==> src/rtl/tpg_session_ctrl.sv <==
// Test-pattern session controller.
// Loads a seed into an 8-bit bit-swapping LFSR, then emits num_pat patterns
// over a valid/ready stream. The LFSR advances only on accepted beats.
module tpg_session_ctrl #(
  parameter int unsigned CNT_W = 16
) (
  input  logic             clk,
  input  logic             set,
  input  logic             start,
  input  logic [7:0]       seed,
  input  logic [CNT_W-1:0] num_pat,
  input  logic             bs_en,
  input  logic             abort,
  output logic             pat_valid,
  input  logic             pat_ready,
  output logic [7:0]       pat_data,
  output logic             busy,
  output logic             done,
  output logic [CNT_W-1:0] pat_cnt
);

  typedef enum logic [1:0] {
    ST_IDLE,
    ST_RUN,
    ST_DONE
  } state_t;

  state_t           state_q, state_d;
  logic [7:0]       s_q;
  logic [CNT_W-1:0] n_q;
  logic             bs_q;
  logic             load;
  logic             adv;
  logic [CNT_W-1:0] cnt_inc;
  logic [7:0]       s_next;

  assign cnt_inc = pat_cnt + {{(CNT_W-1){1'b0}}, 1'b1};
  assign s_next  = {s_q[7] ^ s_q[0], s_q[7:1]};

  // State register
  always_ff @(posedge clk or posedge set) begin
    if (set) state_q <= ST_IDLE;
    else     state_q <= state_d;
  end

  // Next-state decode and datapath enables; abort outranks a same-cycle accept
  always_comb begin
    state_d = state_q;
    load    = 1'b0;
    adv     = 1'b0;
    unique case (state_q)
      ST_IDLE, ST_DONE: begin
        if (start) begin
          load    = 1'b1;
          state_d = (num_pat == '0) ? ST_DONE : ST_RUN;
        end
      end
      ST_RUN: begin
        if (abort) begin
          state_d = ST_IDLE;
        end else if (pat_ready) begin
          adv = 1'b1;
          if (cnt_inc == n_q) state_d = ST_DONE;
        end
      end
      default: state_d = ST_IDLE;
    endcase
  end

  // Session datapath: seed load, LFSR step and accepted-beat counter
  always_ff @(posedge clk or posedge set) begin
    if (set) begin
      s_q     <= '1;
      n_q     <= '0;
      bs_q    <= 1'b0;
      pat_cnt <= '0;
    end else if (load) begin
      s_q     <= (seed == 8'h00) ? 8'hFF : seed;
      n_q     <= num_pat;
      bs_q    <= bs_en;
      pat_cnt <= '0;
    end else if (adv) begin
      s_q     <= s_next;
      pat_cnt <= cnt_inc;
    end
  end

  // Output mapping: pairwise swap of the upper six bits when enabled and s[0]=0
  always_comb begin
    if (bs_q && !s_q[0])
      pat_data = {s_q[6], s_q[7], s_q[4], s_q[5], s_q[2], s_q[3], s_q[1], s_q[0]};
    else
      pat_data = s_q;
  end

  assign pat_valid = (state_q == ST_RUN);
  assign busy      = (state_q == ST_RUN);
  assign done      = (state_q == ST_DONE);

endmodule
==> config.mk <==
export PLATFORM = ihp-sg13g2
export DESIGN_NAME = tpg_session_ctrl
export DESIGN_NICKNAME = d
export VERILOG_FILES = /design/src/rtl/tpg_session_ctrl.sv
export SDC_FILE = /design/constraint.sdc
export NUM_CORES = 1
export LEC_CHECK = 0
export BUFFER_PORTS_ARGS = -buffer_cell sg13g2_buf_2
export CAP_MARGIN = 25
export CORE_ASPECT_RATIO = 0.8
export CORE_MARGIN = 20
export CORE_UTILIZATION = 56
export DETAILED_ROUTE_END_ITERATION = 12
export HOLD_SLACK_MARGIN = 0.03
export PLACE_DENSITY = 0.9
export SLEW_MARGIN = 20
export SYNTH_ARGS = -nofsm -noshare
export SYNTH_HDL_FRONTEND = slang
export SYNTH_SLANG_ARGS = --single-unit
==> constraint.sdc <==
create_clock -name clk -period 1.9 [get_ports clk]
set_input_delay 0.095 -clock clk [delete_from_list [all_inputs] [get_ports clk]]
set_output_delay 0.095 -clock clk [all_outputs]
set_load 0.005 [all_outputs]
Word level (Yosys, flattened, before mapping)
Index checks and enable logic that the tools add are counted.
{"block": "totals", "regBits": 43}
{"block": "classes", "bitwise": 1, "reduce_logical": 8, "addsub": 1, "eq_ne": 6, "muxes": 17}
{"cell": "two-way mux 16 bit", "n": 2}
{"cell": "two-way mux 8 bit", "n": 4}
{"cell": "adder 16 x 1 -> 16 bit (second input constant)", "n": 1}
{"cell": "== test 16 bit", "n": 1}
{"cell": "logical NOT 16 bit", "n": 1}
{"cell": "two-way mux 2 bit", "n": 5}
{"cell": "logical NOT 8 bit", "n": 1}
{"cell": "two-way mux 1 bit", "n": 5}
{"cell": "one-hot mux 2 bit (2 select lines)", "n": 1}
{"cell": "inequality test 3 x 2 -> 1 bit (second input constant)", "n": 1}
{"cell": "inequality test 3 bit (second input constant)", "n": 1}
{"cell": "AND reduction 3 bit", "n": 1}
{"cell": "== test 2 x 1 -> 1 bit (second input constant)", "n": 1}
{"cell": "== test 2 bit (second input constant)", "n": 1}
{"cell": "logical NOT 2 bit", "n": 1}
{"cell": "inequality test 2 bit (second input constant)", "n": 1}
{"cell": "nonzero test 2 bit", "n": 1}
{"cell": "OR reduction 2 bit", "n": 1}
{"cell": "logical AND 1 bit", "n": 1}
{"cell": "logical NOT 1 bit", "n": 1}
{"cell": "XOR 1 bit", "n": 1}

Depth between registers and ports, before layout
Gate-level depths: netlist of the first run.
{"block": "logic_depth", "word_depth": 6, "depth_mapped": 9, "mapped_depth_nobuf": 6}

Worst setup path before layout of the first run
No wires, ideal clock.
{"block": "synth_timing", "path_kind": "register to register", "from": "register pat_cnt[2]", "to": "register state_q[0]", "stages_incl_launch_ff": 10, "period_less_slack_ns": 1.482, "arrival_ns": 1.363, "slack_ns": 0.418, "setup_ns": 0.119, "path_buffers": 3, "path_cell_list": "dfrbpq_1 -> buf_8 -> and4_1 -> buf_1 -> and4_1 -> buf_2 -> mux2_1 -> a221oi_1 -> nand4_1 -> a21o_1"}
{"block": "synth_via", "elab_chain_cells": 4}
{"element": "from (decl)", "line": "19", "rtl": "output logic [CNT_W-1:0] pat_cnt"}
{"element": "from (signal assigned)", "line": "84", "rtl": "pat_cnt <= cnt_inc;"}
{"element": "adder 16 x 1 -> 16 bit", "line": "37", "rtl": "assign cnt_inc = pat_cnt + {{(CNT_W-1){1'b0}}, 1'b1};"}
{"element": "== test 16 bit", "line": "63", "rtl": "if (cnt_inc == n_q) state_d = ST_DONE;"}
{"element": "inequality test 3 x 2 -> 1 bit (no source line)"}
{"element": "AND reduction 3 bit (no source line)"}
{"element": "to (signal assigned)", "line": "43", "rtl": "else state_q <= state_d;"}
{"element": "to (decl)", "line": "28", "rtl": "state_t state_q, state_d;"}
Every way passes these cells.
A chain may end at the register's enable or synchronous reset.

Final worst setup path of the first run
{"block": "layout_timing", "from": "register pat_cnt[8]", "to": "register state_q[0]"}
The elaborated chain is that of the path after synthesis.

==> results of run 1 <==
-- cell type report --
class / instances / area, sq um / share of cell area
multi-input cells: 225 / 2400 / 0.426
inverters: 8 / 43.5 / 0.00772
clock inverters: 5 / 27.2 / 0.00483
repair buffers: 96 / 931 / 0.165
flip-flops and latches: 43 / 2110 / 0.374
clock buffers: 9 / 131 / 0.0232
-- timing repair --
item	CTS	global route
hold buffers	9	5
endpoints found under the hold margin	9	5
setup endpoints to repair	0	0
-- cell families (layout without fill, tap and decap cells) --
family	after synthesis	in the layout	synth area share
and+or+nand+nor	113	113	0.223
AOI/OAI and AO/OA	75	75	0.153
DFF	43	43	0.441
buffers and inverters	28	118	0.0555
muxes	19	19	0.0722
xor gates and xnor gates	18	18	0.0548
-- sequential cells by signal, summed over array words and instances (netlist names) --
name     cells
bs_q         1
s_q          8
state_q      2
n_q         16
pat_cnt     16
-- final timing paths --
check	endpoint	depth (start not counted)
worst max-delay path	state_q[0]	6
worst min-delay path	n_q[4]	2
worst max register to register	state_q[0]	6
worst min register to register	pat_cnt[1]	2
max in group asynchronous	s_q[3]	4
min in group asynchronous	pat_cnt[12]	2
-- routing by layer --
layer	global-route usage	up-vias	wire length [um]
Metal2	0.206	1142	5440
Metal3	0.134	108	4590
Metal4	0.00486	0	614
Metal5	0	-	0
Metal1	-	1264	-
-- per-stage QoR --
step / hold WS, ps / total power [mW] / cell area [sq um] / worst slack, ps
after floorplan: 176 / 1.75 / 4770 / 418
after global placement: 246 / 1.88 / 5250 / 318
after detailed placement: 247 / 1.90 / 5250 / 249
after CTS: 39.6 / 2.29 / 5560 / 238
after global routing: 28.4 / 2.40 / 5640 / 66.3
final: 58.6 / 2.30 / 5640 / 211
-- where the power goes --
part | switching (mW) | internal (mW) | total (mW)
Combinational | 0.214 | 0.236 | 0.450
Sequential | 0.0790 | 1.38 | 1.46
Clock | 0.207 | 0.182 | 0.388
-- synth_stat cells --
cell,instances
nand2_1,18
or3_1,1
dfrbpq_1,43
a21oi_1,11
buf_2,3
xnor2_1,9
nand3b_1,3
nor2_1,16
nor4_1,8
or3_2,2
and3_1,3
nand2b_1,10
or2_1,3
nor2b_1,7
buf_1,11
inv_1,8
mux2_1,19
and2_1,12
o21ai_1,50
a221oi_1,3
nor4_2,1
nor3_1,4
xor2_1,9
and4_1,4
buf_4,3
a22oi_1,3
nand3_1,13
a21o_1,8
buf_8,3
nand4_1,8
==> out/results.md, run 1 <==
| Quantity | Value | Unit |
|:---|:---|:---|
| Outcome | finished clean | - |
| Maximum number of pins on one net before global-route repair | 9 | - |
| Critical path startpoint | pat_cnt[8] | - |
| CTS Buf Count | 9 | - |
| TritonCTS Sinks | 43 | - |
| Count of buffers from port buffering | 56 | - |
| Vias per inst | 6.51 | - |
| Worst path top cell family by delay | simple AND/OR/NAND/NOR gates | - |
| Count of buffering cells on the critical path with inverters included | 0 | - |
| Clock-pin slew reported for the worst setup and hold paths after clock tree synthesis | 50 | ps |
| List of cells traversed by the critical path | nand4_1 > nor4_2 > nand2_1 > a221oi_1 > nand4_1 > a21o_1 | - |
| Floorplan die area | 17,600 | sq um |
| Transition time at the pin with the least slew margin | 406 | ps |
| Average wire per standard cell | 27.6 | um |
| Number of top-level pins | 57 | - |
| Share of the yosys chip area belonging to registers | 0.441 | - |
| Vias after detailed routing | 2,514 | - |
| Flip-flop and latch count after synthesis | 43 | - |
| Slew Limit Fails | 0 | - |
| Tap cells | 0 | - |
| Post-route DRC violation count | 0 | - |
| Number of unique standard cell types used by synthesis | 30 | - |
| Arrival time worst endpoint | 1820 | ps |
| Maximum fanout encountered on the critical timing path | 8 | - |
| Biggest area contributors in the synthesized netlist | dfrbpq_1 (44%), o21ai_1 (9.5%), mux2_1 (7.2%), nand2_1 (2.7%), xnor2_1 (2.7%) | - |
| Total Wirelength | 10.6 | mm |
| Die height | 123 | um |
| Final std cells w/o fill | 386 | - |
| Number of antenna cells inserted | 0 | - |
| Area of the core | 8150 | sq um |
| Number of maximum-capacitance constraint violations | 0 | - |
| CP peak stage delay | 400 | ps |
| Count of TritonRoute iterations in the first routing pass | 4 | - |
| Post-Syn Area | 4770 | sq um |
| Number of buffers between clock root and the deepest sink | 2 | - |
| Gate count of the mapped netlist | 296 | - |
| Wire length of the first global-routing pass | 16.5 | mm |
| TNS Setup | 0 | ps |
| Initial DRC count | 192 | - |
| # resized after CTS | 0 | - |
| Worst setup skew after layout | 7.62 | ps |
| Worst setup path class | register to register | - |
| Normalized max-slew margin | 0.838 | - |
| Reg-to-Reg Start | pat_cnt[8] | - |
| Vias in the first global route | 2,428 | - |
| CP max-delay cell | nand4_1 | - |
| Number of placement rows | 21 | - |
| Yosys warnings | 1 | - |
| Final setup violation count | 0 | - |
| Number of cells after detailed placement | 358 | - |
| Initial Utilization | 0.585 | - |
| Average instance area after synthesis | 16.1 | sq um |
| Min-Delay Path Class | primary input to register | - |
| Final Util | 0.692 | - |
| Required arrival time at the worst endpoint | 2030 | ps |
| Most frequent cells in the layout | buf_2 (59), o21ai_1 (50), dfrbpq_1 (43), buf_1 (23), mux2_1 (19) | - |
| Achievable frequency | 0.592 | GHz |
| Count of H-tree levels built during CTS | 3 | - |
| Yosys top cell by area | dfrbpq_1 | - |
| Cell leakage power | 194 | nW |
| Layout fillers | 387 | - |
| Pins over their fanout limit | 0 | - |
| Synthesized Nets | 326 | - |
| Register-to-register setup slack | 210 | ps |
| Area share of the largest cell type after synthesis | 0.441 | - |
| NumNets Final | 413 | - |
| Root cell of the clock tree | buf_4 | - |
| Post-route fraction of the period consumed by the critical path | 0.889 | - |
| Fraction of final layout cells sized beyond drive strength 1 | 0.184 | - |
| Crit-path most repeated cell | nand4_1 | - |
| Time the final worst path needs with I/O delays and setup | 1690 | ps |
| Setup repair after global routing missed its margin | false | - |
| Sort of element at the start of the critical path | register | - |
| Die width | 143 | um |
| Peak supply drop | 0.00309 | V |
| CTS tree | done | - |
| Number of setup buffers added after CTS | 0 | - |
| Half-perimeter wire length after detailed placement | 8.04 | mm |
| Most common cell after layout, fill and taps aside | buf_2 | - |
| P&R area growth vs syn | 18.2 | % |
| Placer's final routability congestion estimate | 0.531 | - |
| Crit path capture type | register | - |
| GRT overflow | 0 | - |
| Power Dens Cells | 408 | nW/um^2 |
| Number of antenna violations at the first check in global routing | 0 | - |
| Final antenna-violating net count | 0 | - |
| Final hold viol count | 0 | - |
| Global Route Usage Sum | 0.0846 | - |
| Min-delay src | num_pat[4] | - |
| Later-pin clock latency in the skew report | 240 | ps |
Power figures use the tool's default switching activity.
==> run 2: changes to the inputs <==
Settings changed: BUFFER_PORTS_ARGS -buffer_cell sg13g2_buf_2 to -buffer_cell sg13g2_buf_1.
==> run 2 against run 1 <==
Against the previous run: clock power grew 1%; final cell count shrank 1.6%; combinational power shrank 8.9%; setup slack gained 16 ps; hold slack lost 19 ps; utilization shrank 2.6 points; global-route usage shrank 0.37 points; power shrank 1.5%; highest routed layer unchanged; register-to-register slack gained 20 ps; via count shrank 1.2%; critical path type unchanged; sequential power is essentially flat.
==> out/results.md, run 2 (same netlist as run 1, synthesis figures left out) <==
| Quantity | Value | Unit | Delta |
|:---|:---|:---|:---|
| Tap cells | 0 | - | unchanged |
| Number of antenna cells inserted | 0 | - | unchanged |
| Die height | 123 | um | unchanged |
| Worst slack at placement | 278 | ps | +29.4 ps |
| Worst setup path class | register to register | - |  |
| Achievable frequency | 0.598 | GHz | +0.97% |
| GRT overflow | 0 | - | unchanged |
| Most common cell after layout, fill and taps aside | buf_1 | - |  |
| Vias after detailed routing | 2,483 | - | -1.2% |
| Worst setup skew after layout | 8.19 | ps | +0.568 ps |
| TritonCTS Sinks | 43 | - | unchanged |
| Slew Limit Fails | 0 | - | unchanged |
| Sw Ratio | 0.218 | - | +0.000711 |
| Number of placement rows | 21 | - | unchanged |
| Root cell of the clock tree | buf_4 | - |  |
| TNS Setup | 0 | ps | unchanged |
| Number of antenna violations at the first check in global routing | 0 | - | unchanged |
| Metal2 Routed Length | 5.31 | mm | -2.3% |
| Floorplan die area | 17,600 | sq um | unchanged |
| Setup repair after global routing missed its margin | false | - |  |
| Required arrival time at the worst endpoint | 2020 | ps | about the same |
| Number of buffers between clock root and the deepest sink | 2 | - | unchanged |
| Average wire per standard cell | 27.1 | um | -1.8% |
| Hold Worst Slack | 39.3 | ps | -19.2 ps |
| Area of the core | 8150 | sq um | unchanged |
| Placer's final routability congestion estimate | 0.530 | - | -0.19% |
| Wire length of the first global-routing pass | 15.8 | mm | -4.3% |
| Clock-pin slew reported for the worst setup and hold paths after clock tree synthesis | 50 | ps | about the same |
| Worst Setup Slack, final | 227 | ps | +16.2 ps |
| Area of combinational cells with multiple inputs | 2400 | sq um | unchanged |
| Reg power frac | 0.646 | - | +0.010 |
| NumNets Final | 407 | - | -1.5% |
| Maximum fanout encountered on the critical timing path | 7 | - | -1 |
| Outcome | finished clean | - |  |
| Final Util | 0.665 | - | -0.0263 |
| Post-route fraction of the period consumed by the critical path | 0.880 | - | -0.00851 |
| Post-route DRC violation count | 0 | - | unchanged |
| Cell leakage power | 198 | nW | +1.8% |
| Count of TritonRoute iterations in the first routing pass | 4 | - | unchanged |
| P&R area growth vs syn | 13.7 | % |  |
| Cell depth of the worst hold path | 3 | - | +1 |
| # resized after CTS | 0 | - | unchanged |
| Final setup violation count | 0 | - | unchanged |
| Sequential Area | 2110 | sq um | unchanged |
| Initial DRC count | 163 | - | -15% |
| Reg-to-Reg Start | pat_cnt[3] | - |  |
| Later-pin clock latency in the skew report | 240 | ps | about the same |
| Count of buffers from port buffering | 56 | - | unchanged |
| Combinational share of power | 0.181 | - | -0.015 |
| Final hold viol count | 0 | - | unchanged |
| Most frequent cells in the layout | buf_1 (83), o21ai_1 (50), dfrbpq_1 (43), mux2_1 (19), nand2_1 (18) | - |  |
| Final antenna-violating net count | 0 | - | unchanged |
| Power consumption | 2.27 | mW | -1.5% |
| Layout fillers | 407 | - | +5.2% |
| Worst min-delay path endpoint | n_q[5] | - |  |
| Pins over their fanout limit | 0 | - | unchanged |
| Number of top-level pins | 57 | - | unchanged |
| Vias per inst | 6.53 | - | +0.33% |
| Registers with the highest flip-flop counts | n_q: 16 flops, pat_cnt: 16 flops, s_q: 8 flops | - |  |
| Sort of element at the start of the critical path | register | - |  |
| DR WL Metal3 | 4.40 | mm | -4.2% |
| CTS Buf Count | 9 | - | unchanged |
| Power share of the clock group | 0.173 | - | +0.004 |
| Internal power of the cells | 1.77 | mW | -1.6% |
| Transition time at the pin with the least slew margin | 415 | ps | +8.92 ps |
| Fraction of final layout cells sized beyond drive strength 1 | 0.0316 | - | -0.152 |
| Length in cells of the worst reg-to-reg path | 6 | - | unchanged |
| Initial Utilization | 0.585 | - | unchanged |
| Half-perimeter wire length after detailed placement | 7.88 | mm | -1.9% |
| CTS tree | done | - |  |
| Number of maximum-capacitance constraint violations | 0 | - | unchanged |
| Min-delay src | num_pat[5] | - |  |
| Vias in the first global route | 2,369 | - | -2.4% |
| Arrival time worst endpoint | 1790 | ps | -30 ps |
| Maximum number of pins on one net before global-route repair | 9 | - | unchanged |
| Peak supply drop | 0.00421 | V | +36% |
| Count of H-tree levels built during CTS | 3 | - | unchanged |
| Power Dens Cells | 418 | nW/um^2 | +2.4% |
| RR Endpoint | state_q[0] | - |  |
| Crit path capture type | register | - |  |
| Total Wirelength | 10.3 | mm | -3.3% |
| Switching component of the power | 0.494 | mW | -1.2% |
| Metal4 routed wirelength | 580 | um | -5.5% |
| Global Route Usage Sum | 0.0808 | - | -0.00372 |
| Normalized max-slew margin | 0.834 | - | -0.00356 |
| Register-to-register setup slack | 230 | ps | +20 ps |
| Die width | 143 | um | unchanged |
| Time the final worst path needs with I/O delays and setup | 1670 | ps | -16.2 ps |
| Min-Delay Path Class | primary input to register | - |  |
-- run 2: cell type report --
class,instances,share of cell area
sequential,43,0.388
timing repair buffer,90,0.132
multi-input combinational,225,0.442
clock buffer,9,0.0241
clock inverter,5,0.00502
inverter,8,0.00803
-- run 2: stage by stage --
step	area, sq um	cells
2_1_floorplan	4770	296
3_3_place_gp	5150	359
3_5_place_dp	5150	359
4_1_cts	5430	380
5_1_grt	5430	380
6_report	5430	380
-- run 2: how the worst max path moves through the flow --
stage	startpoint	end	slack [ps]	cells past startpoint
floorplan	pat_cnt[2]	state_q[0]	420	9
global placement	pat_cnt[3]	state_q[0]	340	6
detailed placement	pat_cnt[3]	state_q[0]	280	6
CTS	pat_cnt[3]	state_q[0]	260	6
global route	pat_cnt[3]	state_q[0]	130	6
finish	pat_cnt[3]	state_q[0]	230	6
-- run 2: what timing repair did --
| action | in CTS | in global routing |
|---|---|---|
| endpoints found under the hold margin | 7 | 0 |
| setup buffers | 0 | 0 |
| hold buffers | 7 | 0 |
-- run 2: per-layer routing --
| metal | share of wire | vias up | GRT usage |
|---|---|---|---|
| Metal1 | - | 1246 | - |
| Metal2 | 0.52 | 1136 | 0.206 |
| Metal5 | 0 | - | 0 |
| Metal3 | 0.43 | 101 | 0.125 |
| Metal4 | 0.056 | 0 | 0 |
-- run 2: critical path, stage by stage, from the launching register on --
cell      delay [ps]
dfrbpq_1         260
and4_1           280
and4_1           280
mux2_1           200
a221oi_1         180
nand4_1          200
a21o_1           160
-- run 2: power groups by stage --
stage	clock network [mW]	logic, mW	registers, mW
after global routing	0.425	0.456	1.48
after floorplan	0	0.297	1.45
after global placement	0	0.384	1.47
after detailed placement	0	0.396	1.48
after CTS	0.390	0.407	1.46
final	0.393	0.410	1.46
